## src/rtl/zxbus_io_master.sv

```systemverilog
// Z80-style I/O bus initiator: turns a request/acknowledge handshake into
// port read/write cycles on #81AB/#82AB/#83AB with setup, strobe, WAIT_n stretch and hold.
module zxbus_io_master #(
    parameter int unsigned SETUP_CYC  = 2,
    parameter int unsigned STROBE_CYC = 4,
    parameter int unsigned HOLD_CYC   = 2,
    parameter logic [7:0]  PORT_LO    = 8'hAB
) (
    input  logic        clk,
    input  logic        rst,
    input  logic        req,
    input  logic        req_we,
    input  logic [1:0]  req_addr,
    input  logic [7:0]  req_wdata,
    output logic        ready,
    output logic        done,
    output logic        err,
    output logic [7:0]  rdata,
    output logic [15:0] zaddr,
    output logic [7:0]  zdata_o,
    output logic        zdata_oe,
    input  logic [7:0]  zdata_i,
    output logic        iorq_n,
    output logic        rd_n,
    output logic        wr_n,
    input  logic        wait_n
);

    typedef enum logic [2:0] {
        S_IDLE,
        S_SETUP,
        S_STROBE,
        S_STRETCH,
        S_HOLD
    } state_t;

    localparam logic [3:0] SETUP_M1  = 4'(SETUP_CYC - 1);
    localparam logic [3:0] STROBE_M1 = 4'(STROBE_CYC - 1);
    localparam logic [3:0] HOLD_M1   = 4'(HOLD_CYC - 1);

    state_t      state, state_nx;
    logic [3:0]  cnt, cnt_nx;
    logic        we_q, we_nx;
    logic        ready_nx, done_nx, err_nx;
    logic [7:0]  rdata_nx;
    logic [15:0] zaddr_nx;
    logic [7:0]  zdata_o_nx;
    logic        zdata_oe_nx, iorq_nx, rd_nx, wr_nx;
    logic        exit_strobe;

    always_ff @(posedge clk or posedge rst) begin
        if (rst) begin
            state    <= S_IDLE;
            cnt      <= '0;
            we_q     <= 1'b0;
            ready    <= 1'b1;
            done     <= 1'b0;
            err      <= 1'b0;
            rdata    <= '0;
            zaddr    <= '0;
            zdata_o  <= '0;
            zdata_oe <= 1'b0;
            iorq_n   <= 1'b1;
            rd_n     <= 1'b1;
            wr_n     <= 1'b1;
        end else begin
            state    <= state_nx;
            cnt      <= cnt_nx;
            we_q     <= we_nx;
            ready    <= ready_nx;
            done     <= done_nx;
            err      <= err_nx;
            rdata    <= rdata_nx;
            zaddr    <= zaddr_nx;
            zdata_o  <= zdata_o_nx;
            zdata_oe <= zdata_oe_nx;
            iorq_n   <= iorq_nx;
            rd_n     <= rd_nx;
            wr_n     <= wr_nx;
        end
    end

    always_comb begin
        state_nx    = state;
        cnt_nx      = cnt;
        we_nx       = we_q;
        ready_nx    = ready;
        done_nx     = 1'b0;
        err_nx      = 1'b0;
        rdata_nx    = rdata;
        zaddr_nx    = zaddr;
        zdata_o_nx  = zdata_o;
        zdata_oe_nx = zdata_oe;
        iorq_nx     = iorq_n;
        rd_nx       = rd_n;
        wr_nx       = wr_n;
        exit_strobe = 1'b0;

        case (state)
            S_IDLE: begin
                if (req) begin
                    if (req_addr == 2'b00) begin
                        // Illegal port: report immediately, no bus activity.
                        done_nx = 1'b1;
                        err_nx  = 1'b1;
                    end else begin
                        we_nx    = req_we;
                        ready_nx = 1'b0;
                        zaddr_nx = {6'b100000, req_addr, PORT_LO};
                        if (req_we) begin
                            zdata_o_nx  = req_wdata;
                            zdata_oe_nx = 1'b1;
                        end
                        cnt_nx   = SETUP_M1;
                        state_nx = S_SETUP;
                    end
                end
            end
            S_SETUP: begin
                if (cnt == '0) begin
                    iorq_nx  = 1'b0;
                    rd_nx    = we_q;
                    wr_nx    = ~we_q;
                    cnt_nx   = STROBE_M1;
                    state_nx = S_STROBE;
                end else begin
                    cnt_nx = cnt - 4'd1;
                end
            end
            S_STROBE: begin
                if (cnt == '0) begin
                    if (wait_n) exit_strobe = 1'b1;
                    else        state_nx    = S_STRETCH;
                end else begin
                    cnt_nx = cnt - 4'd1;
                end
            end
            S_STRETCH: begin
                if (wait_n) exit_strobe = 1'b1;
            end
            S_HOLD: begin
                if (cnt == '0) begin
                    zdata_oe_nx = 1'b0;
                    done_nx     = 1'b1;
                    ready_nx    = 1'b1;
                    state_nx    = S_IDLE;
                end else begin
                    cnt_nx = cnt - 4'd1;
                end
            end
            default: state_nx = S_IDLE;
        endcase

        // Shared by STROBE and STRETCH: release strobes, capture read data.
        if (exit_strobe) begin
            iorq_nx  = 1'b1;
            rd_nx    = 1'b1;
            wr_nx    = 1'b1;
            if (!we_q) rdata_nx = zdata_i;
            cnt_nx   = HOLD_M1;
            state_nx = S_HOLD;
        end
    end

endmodule

```

## config.mk

```make
export PLATFORM = ihp-sg13g2
export DESIGN_NAME = zxbus_io_master
export DESIGN_NICKNAME = d
export VERILOG_FILES = /design/src/rtl/zxbus_io_master.sv
export SDC_FILE = /design/constraint.sdc
export NUM_CORES = 1
export LEC_CHECK = 0
export ABC_AREA = 1
export BUFFER_PORTS_ARGS = -buffer_cell sg13g2_buf_1
export CORE_MARGIN = 20
export CORE_UTILIZATION = 54
export DETAILED_ROUTE_END_ITERATION = 8
export PLACE_DENSITY = 0.94
export SYNTH_ARGS = -nofsm -noshare
export SYNTH_HDL_FRONTEND = slang
export SYNTH_SLANG_ARGS = --single-unit
```

## constraint.sdc

```tcl
create_clock -name clk -period 2.05 [get_ports clk]
set_clock_uncertainty 0.05 [all_clocks]
set_input_delay 0.3075 -clock clk [delete_from_list [all_inputs] [get_ports clk]]
set_output_delay 0.3075 -clock clk [all_outputs]
set_load 0.01 [all_outputs]
```

Word-level counts from Yosys, hierarchy flattened
Index checks and enable logic that the tools add are counted.
- register bits after elaboration: 39
- input bits: 23
- output and inout bits: 39
- word-level logic and storage cells: 87
- add/sub/neg operators: 1
- eq/ne operators: 16
- muxes and demuxes: 39
- bitwise gates (word level): 2
- reduce and logical (&&, ||, !) cells: 16
- operator list (kind ; number):
    $mux 1 ; 21
    $mux 3 ; 7
    $ne 3x3->1 const B ; 7
    $mux 4 ; 5
    $pmux 3 s5 ; 1
    $pmux 4 s3 ; 1
    $reduce_and 4->1 ; 3
    $ne 2x2->1 const B ; 5
    $pmux 1 s2 ; 4
    $reduce_and 7->1 ; 1
    $eq 3x2->1 const B ; 2
    $reduce_bool 2->1 ; 3
    $reduce_and 5->1 ; 1
    $logic_not 4->1 ; 1
    $reduce_and 2->1 ; 2
    $reduce_bool 4->1 ; 1
    $sub 4x1->4 const B ; 1
    $eq 3x1->1 const B ; 1
    $eq 3x3->1 const B ; 1
    $logic_not 3->1 ; 1
    $reduce_and 3->1 ; 1
    $logic_not 2->1 ; 1
    $not 1->1 ; 2
    $reduce_or 2->1 ; 1

Logic depth before layout (Yosys ltp)
Gate-level depths: netlist (run 1).
- depth after elaboration: 5
- depth in mapped cells: 9
- mapped depth without buffers: 9

Worst setup path after synthesis (run 1)
OpenSTA, ideal clock, no wires.
- path type: input port to flip-flop
- start point: in req_addr[1]
- end point: reg zdata_o[0]
- library setup time: 118 ps
- data arrival time: 901 ps
- required time: 1882 ps
- path slack: 980 ps
- cell stages on the path: 7
- buffers on the path: 1
- cell sequence: inv_1 > a21oi_1 > nand2_2 > inv_1 > nand2_1 > buf_4 > mux2_1
- word-level cells in the longest chain between the ends: 3
- RTL lines (element ; line ; text):
    from (decl) ; 13 ; input logic [1:0] req_addr,
    $logic_not 2->1 ; 102 ; if (req_addr == 2'b00) begin
    $not 1->1 (no line) ; -- ;
    $reduce_and 4->1 (no line) ; -- ;
    to (signal assigned) ; 75 ; zdata_o <= zdata_o_nx;
    to (decl) ; 20 ; output logic [7:0] zdata_o,
Every way passes these cells.
A chain may end at the register's enable or synchronous reset.

Final worst setup path (run 1)
- start point: reg cnt[0]
- end point: reg rdata[0]
- word-level cells in the longest chain between the ends: 4
- RTL lines (element ; line ; text):
    from (decl) ; 42 ; logic [3:0] cnt, cnt_nx;
    from (signal assigned) ; 68 ; cnt <= cnt_nx;
    $logic_not 4->1 ; 131 ; if (cnt == '0) begin
    $mux 1 ; 131 ;
    $pmux 1 s2 ; 99 ; case (state)
    $reduce_and 2->1 (no line) ; -- ;
    to (signal assigned) ; 73 ; rdata <= rdata_nx;
    to (decl) ; 18 ; output logic [7:0] rdata,
Every way passes these cells.

==> metrics, run 1 <==
status complete, no violations; io pins 62; root buffer cell buf_4; initial antenna violation count 0; WP data arrival 1.52 ns; CP bufs+invs 2; data required time of the worst path 2.10 ns; DP HPWL 4390 um; Post-CTS Setup Bufs 0; Final Slew Violations 0; headroom to the max-slew limit 0.888; Tcrit/Tclk final 0.718; PortBufs 53; Max clock buf depth 2; synthesis-to-layout area growth 17.2%; Finish-stage setup viols 0; largest family of logic cells by synthesized area simple AND/OR/NAND/NOR gates; initial DRC count 72; Startpoint Class flip-flop; crit path time final 1.47 ns; die height 114 um; # DRC 0; H-tree levels 3; first-pass GRT wire length 8130 um; WHS Path Cells 3; Fin. Hold Viols 0; total of max-cap violations 0; Final nets 274; clk sink count 34; R2R depth 8; Die X 114 um; number of global-route vias before repair 1294; global-route usage over all layers 0.0599; delay-heaviest family, CP simple AND/OR/NAND/NOR gates; diode count 0; Power Density 721 mW/mm^2; Mapped Area 0.00296 mm^2; fraction of layout cells with a size suffix above 1 0.0667; post-synthesis compound-gate area fraction 0.0797; Core Util, Final 0.694; pins over their fanout limit 0; Hold Path End rdata[5]; Netlist cell types 20; final WL 5290 um; Vias/cell 4.88; Crit Reg-Reg Startpoint cnt[0]; hold_sp zdata_i[5]; Routed Metal4 length 17 um; grt total ovfl 0; post-synthesis simple-gate area fraction 0.193; Yosys warning total 1; drt pass-1 iters 4; Setup Total Neg Slack 0 ns; Primary FF master, synth dfrbpq_1; Lkg Pwr 114 nW; Hold Crit Class in2reg; multiplexer area fraction after synthesis 0.0490; Seq cells post-synth 34; RSZ-0062 raised after global routing no; total CTS buffers 9; Tapcells 0; clock latency on the worst-skew pair 0.22 ns; worst reg2reg path endpoint rdata[0]; Seq/Total Area, Yosys 0.563; slowest cell on the critical path nand3_1; Initial Util 0.592; Max VDD drop 6.40 mV; FILL cells 241; Mean Syn Cell Area 15.7 um^2; r2r setup slk 0.58 ns; CTS tree done; CTS clk-pin slew, worst paths 0.04 ns; cell row count 18; hold buffer count at CTS 0; CP max FO 8; post-DR wirelength/cell 20.7 um; core area 0.00500 mm^2; critical setup path kind reg2reg; Metal3 routed wirelength 2390 um; post-synthesis xor/xnor area fraction 0.00981; Routed Antenna Nets 0; cell chain of the critical path nor2_2 -> nand3_1 -> nand2_2 -> nand2b_2 -> nor2_2 -> buf_1 -> buf_1 -> o21ai_1; vias 1244; DRT Metal2 WL 2880 um; CP max stage delay 0.26 ns; CP endpoint kind flip-flop; Total Die Area 0.0130 mm^2; post-synthesis cell count 188; Fmax achieved 0.679 GHz; Worst-Margin Slew 0.281 ns; Placer Congestion 0.539; Post-CTS Resized 0; largest net degree at the start of global routing 9
cells in the final DEF, fill, tap and decap left out:
cell type	instances
buf_1	61
nor2_1	12
nor3_1	2
nor2_2	3
xor2_1	1
nand2b_2	1
nand3_1	4
tielo	8
nand2_2	4
a21oi_1	8
xnor2_1	1
inv_1	35
nand2_1	43
nor2b_1	2
dfrbpq_1	34
o21ai_1	18
mux2_1	8
buf_4	9
nand2b_1	1
worst max path at each step:
stage / from / end / slack, ns / depth (start not counted)
after floorplan: rst / cnt[0] / 0.90 / 1
after global placement: cnt[0] / rdata[0] / 0.67 / 8
after detailed placement: cnt[0] / rdata[0] / 0.59 / 8
after CTS: cnt[0] / rdata[0] / 0.59 / 8
after global routing: cnt[0] / rdata[0] / 0.46 / 8
final: cnt[0] / rdata[0] / 0.58 / 8
tightest hold or removal path, delay by kind of cell:
kind                   cells  cell delay, ns
AND/OR/NAND/NOR            1            0.04
AO/OA/AOI/OAI              1            0.04
buffers and inverters      1            0.05
Yosys cell counts (2+ instances only):
cell type,instances,area share
a21oi_1,8,0.025
buf_1,13,0.032
buf_4,2,0.0098
dfrbpq_1,34,0.56
inv_1,29,0.053
mux2_1,8,0.049
nand2_1,43,0.11
nand2_2,4,0.015
nand3_1,4,0.012
nor2_1,12,0.029
nor2_2,3,0.011
nor2b_1,2,0.0061
nor3_1,2,0.0061
o21ai_1,18,0.055
report_power, final:
group	internal (W)	switching, W	total, W
combinational	0.000307	0.000448	0.000754
sequential	0.00131	0.000108	0.00142
clock	0.000169	0.000158	0.000328
total	0.00179	0.000713	0.00250
kinds of logic after synthesis:
kind of cell    after synthesis
flops                        34
buf+inv                      45
xor+xnor                      2
mux                           8
other cells                   1
simple gates                 72
compound gates               26
sequential cells by signal (all words and copies together), names as in the netlist:
signal    flops
we_q          1
err           1
done          1
ready         1
cnt           4
zdata_oe      1
zaddr         3
state         3
rdata         8
zdata_o       8
wr_n          1
iorq_n        1
rd_n          1
area by class of cell:
type                            count  area (um^2)  area share
Sequential cell                    34         1670       0.480
Inverter                           29          158      0.0455
Timing Repair Buffer               61          443       0.128
Clock buffer                        9          131      0.0377
Clock inverter                      6         32.7     0.00941
Tie cell                            8         58.1      0.0167
Multi-Input combinational cell    108          982       0.283
through the flow:
step,hold slack [ns],setup WS (ns),power [W],instances,instance area (um^2)
2_1_floorplan,0.234,0.895,0.00195,195,3010
3_3_place_gp,0.225,0.669,0.00216,240,3310
3_5_place_dp,0.236,0.592,0.00219,240,3310
4_1_cts,0.196,0.589,0.00252,255,3470
5_1_grt,0.196,0.463,0.00267,255,3470
6_report,0.205,0.577,0.00250,255,3470
routing by layer:
metal,global-route usage,share of wire
Metal3,0.0937,0.45
Metal4,0,0.0032
Metal2,0.153,0.54
Metal5,0,0
(Power assumes the default switching activity.)
==> run 2, diff against run 1 <==
- CORE_UTILIZATION: 54 -> 46
- PLACE_DENSITY: 0.94 -> 0.86
- clock period: 2.05 -> 1.3 ns (I/O delays scaled with it)
==> run 2 against run 1 <==
Setup slack worse by 0.46 ns. Combinational power is 63% higher. Global-route usage is 0.33 points lower. Power is 59% higher. Register-to-register slack worse by 0.46 ns. Final cell count is 2.7% higher. Utilization is 11 points lower. Wire length is 3.6% higher. Maximum frequency is 24% higher. Worst hold slack worse by 0.12 ns. Largest power group unchanged.
==> metrics, run 2 (same netlist as run 1, synthesis figures left out) <==
Final Instance Count excl. Fillers 262 (+2.7%); Max VDD drop 6.42 mV (+0.20%); worst setup margin 0.117 ns (-0.460 ns); Tapcells 0 (unchanged); H-tree levels 3 (unchanged); worst reg2reg path endpoint zdata_o[0]; initial antenna violation count 0 (unchanged); core area 0.00602 mm^2 (+21%); vias 1276 (+2.6%); Metal3 GRT Util 0.0905 (-0.00320); DP HPWL 4370 um (-0.29%); Final Slew Violations 0 (unchanged); Fmax achieved 0.845 GHz (+24%); clock latency on the worst-skew pair 0.23 ns (about the same); Initial Util 0.491 (-0.101); Setup Slack @ Placement 0.0971 ns (-0.495 ns); number of global-route vias before repair 1339 (+3.5%); Internal Pwr Total 0.00285 W (+59%); Die X 120 um (+5.4%); GR peak layer Metal2; Seq pwr share 0.562 (-0.006); cell row count 20 (+2); critical path depth 8 (unchanged); Setup Total Neg Slack 0 ns (unchanged); root buffer cell buf_4; drt pass-1 iters 4 (unchanged); fraction of layout cells with a size suffix above 1 0.0878 (+0.0211); clk sink count 34 (unchanged); Fin. Hold Viols 0 (unchanged); grt total ovfl 0 (unchanged); CP max FO 8 (unchanged); critical setup path kind reg2reg; Metal4 usage 0 (unchanged); clock power share 0.129 (-0.002); Total Die Area 0.0144 mm^2 (+11%); synthesis-to-layout area growth 19.6%; PortBufs 53 (unchanged); Core Util, Final 0.587 (-0.107); delay-heaviest family, CP simple AND/OR/NAND/NOR gates; CTS tree done; total of max-cap violations 0 (unchanged); crit-path most repeated cell inv_1; io pins 62 (unchanged); Vias/cell 4.87 (-0.17%); Hold Crit Class in2reg; Max clock buf depth 2 (unchanged); headroom to the max-slew limit 0.915 (+0.0270); die height 120 um (+5.4%); global-route usage over all layers 0.0566 (-0.00333); Crit. Startpoint state[0]; CTS clk-pin slew, worst paths 0.04 ns (about the same); Crit Reg-Reg Startpoint state[0]; # DRC 0 (unchanged); combinational power share 0.309 (+0.008); Power Density 1120 mW/mm^2 (+56%); dpl cells 243 (+1.3%); CP endpoint kind flip-flop; Worst-Margin Slew 0.213 ns (-0.0678 ns); diode count 0 (unchanged); hold_sp zdata_i[2]; largest net degree at the start of global routing 9 (unchanged); data required time of the worst path 1.36 ns (-0.74 ns); commonest non-fill, non-tap cells in the layout buf_1, nand2_1, inv_1; Hold Path End rdata[2]; Final nets 281 (+2.6%); CP max stage delay 0.23 ns (-0.03 ns); GR Util Metal2 0.142 (-0.0112); r2r setup slk 0.12 ns (-0.46 ns); Regs by FF count rdata x8, zdata_o x8, cnt x4; Routed Antenna Nets 0 (unchanged); first-pass GRT wire length 8460 um (+4.1%); Finish-stage setup viols 0 (unchanged); WP data arrival 1.24 ns (-0.28 ns); cell chain of the critical path nor2_1 -> inv_1 -> nor2_2 -> nand2_2 -> inv_1 -> nand2_1 -> buf_4 -> mux2_1; Startpoint Class flip-flop; status complete, no violations; total CTS buffers 9 (unchanged); P_sw 0.00113 W (+59%); R2R depth 8 (unchanged); crit path time final 1.18 ns (-0.290 ns); post-DR wirelength/cell 20.9 um (+0.84%); Placer Congestion 0.528 (-2.0%); Tcrit/Tclk final 0.910 (+0.192); commonest non-fill, non-tap cell in the layout buf_1; Lkg Pwr 168 nW (+48%); final WL 5480 um (+3.6%); pins over their fanout limit 0 (unchanged); slowest cell on the critical path dfrbpq_1; Net Sw Frac 0.285 (about the same); WHS Path Cells 3 (unchanged); initial DRC count 52 (-28%); CP bufs+invs 3 (+1); Total Power 0.00398 W (+59%)
-- run 2: cell count changes in the layout (fill, tap and decap cells not counted) --
cell    before  now
nor2_1      12   11
buf_4        9   10
buf_1       61   63
buf_2        0    4
nor2_2       3    4
-- run 2: how the worst max path moves through the flow --
stage                     slack, ns         end
after floorplan                0.24    rdata[0]
after global placement         0.14  zdata_o[0]
after detailed placement        0.1  zdata_o[1]
after CTS                      0.09  zdata_o[0]
after global routing        -0.0004  zdata_o[0]
final                          0.12  zdata_o[0]
-- run 2: routing by layer --
layer / wire length, um / vias to the layer above / part of all wire
Metal5: 0 / - / 0
Metal4: 97 / 0 / 0.018
Metal3: 2480 / 20 / 0.45
Metal2: 2900 / 523 / 0.53
Metal1: - / 733 / -
-- run 2: power by group through the flow --
stage	Combinational [W]	Sequential (W)	Clock, W
after floorplan	0.000790	0.00229	0
after global placement	0.00118	0.00225	0
after detailed placement	0.00121	0.00226	0
after CTS	0.00122	0.00224	0.000528
after global routing	0.00140	0.00227	0.000573
final	0.00123	0.00224	0.000514
-- run 2: worst register-to-register path, stage by stage, from the launching register on --
cell      delay [ns]
dfrbpq_1        0.23
nor2_1          0.10
inv_1           0.08
nor2_2          0.09
nand2_2         0.06
inv_1           0.06
nand2_1         0.11
buf_4           0.14
mux2_1          0.14
-- run 2: timing repair --
item	in CTS	in global routing
setup buffers	0	4
hold buffers	0	0
setup endpoints to repair	0	16
resized for setup	0	4
hold endpoints to repair	0	0
-- run 2: layout make-up --
type | count | area [um^2]
Clock buffer | 9 | 131
Clock inverter | 6 | 32.7
Fill cell | 338 | 2490
Inverter | 29 | 158
Multi-Input combinational cell | 108 | 985
Sequential cell | 34 | 1670
Tie cell | 8 | 58.1
Timing Repair Buffer | 68 | 508
-- run 2: metrics by stage --
stage | instance area [um^2] | hold slack [ns]
finish | 3540 | 0.0856
global route | 3540 | 0.0671
CTS | 3500 | 0.0758
detailed placement | 3330 | 0.229
global placement | 3330 | 0.229
floorplan | 3010 | 0.234
==> run 3, diff against run 2 <==
- ABC_AREA: 1 -> 0
- CORE_UTILIZATION: 46 -> 45
- PLACE_DENSITY: 0.86 -> 0.85
==> run 3 against run 2 <==
Cell area decreased by 3.5%. Worst hold slack improved by 0.033 ns. Sequential cell count did not move. Global-route usage decreased by 0.29 points. Utilization is 1.7 points lower. Wire length down 3.6%. Clock-buffer cell count is the same. First-iteration DRC count decreased by 9.6%. Maximum frequency is 3.7% lower. Sequential power fell by 2%. Combinational power shrank 12%.
==> metrics, run 3 <==
status complete, no violations; CTS tree done; Hold Crit Class in2reg; Vias/cell 5.38 (+11%); cell row count 20 (unchanged); post-synth top area share 0.582 (+0.0193); Routed Antenna Nets 0 (unchanged); Mapped Area 0.00286 mm^2 (-3.3%); pins over their fanout limit 0 (unchanged); R2R depth 7 (-1); critical path depth 7 (-1); grt total ovfl 0 (unchanged); hold buffer count at CTS 0 (unchanged); Startpoint Class flip-flop; CP max stage delay 0.23 ns (about the same); core area 0.00599 mm^2 (-0.60%); Area contributors post-synth dfrbpq_1, mux2_1, buf_1; headroom to the max-slew limit 0.888 (-0.0270); Metal3 routed wirelength 2460 um (-0.85%); Total Power 0.00377 W (-5.2%); Worst-Margin Slew 0.281 ns (+0.0678 ns); Die X 120 um (-0.39%); number of global-route vias before repair 1234 (-7.8%); count leader, synth dfrbpq_1; H-tree levels 3 (unchanged); Min Hold Slack 0.118 ns (+0.0327 ns); Total Die Area 0.0143 mm^2 (-0.77%); clock latency on the worst-skew pair 0.22 ns (about the same); delay-heaviest family, CP simple AND/OR/NAND/NOR gates; data required time of the worst path 1.36 ns (about the same); largest net degree at the start of global routing 9 (unchanged); total of max-cap violations 0 (unchanged); DP HPWL 4280 um (-2.0%); Initial Util 0.478 (-0.0134); Final Slew Violations 0 (unchanged); root buffer cell buf_4; RSZ-0062 raised after global routing no; vias 1163 (-8.9%); die height 120 um (-0.39%); cell chain of the critical path nor4_2 -> buf_1 -> o21ai_1 -> nand3_1 -> buf_4 -> mux2_1 -> or2_1; Primary FF master, synth dfrbpq_1; initial antenna violation count 0 (unchanged); Fin. Hold Viols 0 (unchanged); Crit Reg-Reg Startpoint cnt[0]; Seq cells post-synth 34 (unchanged); Finish-stage setup viols 0 (unchanged); Lkg Pwr 178 nW (+5.4%); Regs by FF count rdata x8, zdata_o x8, cnt x4; Max clock buf depth 2 (unchanged); Tapcells 0 (unchanged); first-pass GRT wire length 8120 um (-4.0%); CP endpoint kind flip-flop; CP max FO 7 (-1); drt pass-1 iters 4 (unchanged); critical setup path kind reg2reg; worst reg2reg path endpoint cnt[2]; Netlist cell types 31 (+55%); slowest cell on the critical path dfrbpq_1; Routed Metal4 length 91 um (-6.2%); Max VDD drop 6.49 mV (+1.2%); Placer Congestion 0.533 (+0.93%); final WL 5280 um (-3.6%); Mean Syn Cell Area 20.2 um^2 (+28%); CP bufs+invs 2 (-1); clk sink count 34 (unchanged); Setup Total Neg Slack 0 ns (unchanged); commonest non-fill, non-tap cell in the layout buf_1; Power Density 1100 mW/mm^2 (-1.8%); top cells by count, synth dfrbpq_1, mux2_1, buf_1, inv_1, o21ai_1; area leader, netlist dfrbpq_1; # DRC 0 (unchanged); fraction of layout cells with a size suffix above 1 0.0880 (+0.000177); PortBufs 53 (unchanged); synthesis-to-layout area growth 19.3%; Worst Setup EP cnt[2]; Crit. Startpoint cnt[0]; total CTS buffers 9 (unchanged); Fmax achieved 0.814 GHz (-3.7%); post-DR wirelength/cell 24.4 um (+17%); Tcrit/Tclk final 0.945 (+0.0353); CTS clk-pin slew, worst paths 0.04 ns (about the same); global-route usage over all layers 0.0536 (-0.00294); post-synthesis cell count 142 (-24%); io pins 62 (unchanged); WP data arrival 1.28 ns (+0.04 ns); initial DRC count 47 (-9.6%); crit path time final 1.23 ns (+0.0459 ns); Seq/Total Area, Yosys 0.582 (+0.0193); Yosys warning total 1 (unchanged); r2r setup slk 0.07 ns (-0.05 ns); commonest non-fill, non-tap cells in the layout buf_1, dfrbpq_1, mux2_1; Final nets 235 (-16%); diode count 0 (unchanged); DRT Metal2 WL 2720 um (-6.0%)
## run 3: cell count changes after synthesis, moves of 5 or more
cell     before  now
inv_1        29   10
nor2_1       12    7
or2_1         0    5
o21ai_1      18    9
mux2_1        8   20
nand2_1      43    6
## run 3: cell families after synthesis
kind of cell,Yosys count,share of synthesized area
xor+xnor,1,0.00507
mux,20,0.127
compound gates,18,0.0640
other cells,1,0.00254
flops,34,0.582
buf+inv,28,0.0812
simple gates,40,0.138
## run 3: area by class of cell
type | count | area, um^2
Sequential cell | 34 | 1670
Fill cell | 327 | 2570
Multi-Input combinational cell | 79 | 958
Tie cell | 8 | 58.1
Clock inverter | 6 | 32.7
Clock buffer | 9 | 131
Inverter | 11 | 61.7
Timing Repair Buffer | 69 | 508
## run 3: where the power goes
group,internal [W],switching [W]
Clock,0.000267,0.000238
Combinational,0.000551,0.000528
Sequential,0.00202,0.000173
Total,0.00283,0.000939
## run 3: per-layer routing
| metal | up-vias | track usage | share of wire |
|---|---|---|---|
| Metal5 | - | 0 | 0 |
| Metal4 | 0 | 0 | 0.017 |
| Metal3 | 17 | 0.0876 | 0.47 |
| Metal2 | 509 | 0.133 | 0.52 |
| Metal1 | 637 | - | - |
## run 3: worst register-to-register path, delay by kind of cell (launching register included)
kind,cells,stage delay [ns]
AOI/OAI and AO/OA,1,0.07
and+or+nand+nor,3,0.36
muxes,1,0.16
DFF,1,0.23
buffers and inverters,2,0.25
## run 3: worst min-delay path by stage
stage	start	end	cells after the start	slack, ns
detailed placement	zdata_oe	zdata_oe	2	0.24
finish	req_wdata[3]	zdata_o[3]	2	0.12
CTS	zdata_i[1]	rdata[1]	2	0.10
global placement	zdata_oe	zdata_oe	2	0.24
floorplan	cnt[3]	cnt[3]	1	0.23
global route	zdata_i[3]	rdata[3]	2	0.1
## run 3: through the flow
step	utilization	std cells	instance area (um^2)	worst slack [ns]
6_report	0.570	216	3410	0.0711
2_1_floorplan	-	149	2910	0.116
3_5_place_dp	0.539	199	3230	0.0512
5_1_grt	0.570	216	3410	0.00513
3_3_place_gp	0.539	199	3230	0.114
4_1_cts	0.566	214	3390	0.0393
## run 3: repair_timing
action | CTS | global route
setup buffers | 0 | 2
endpoints found under the setup margin | 0 | 10
gates resized for setup | 0 | 1
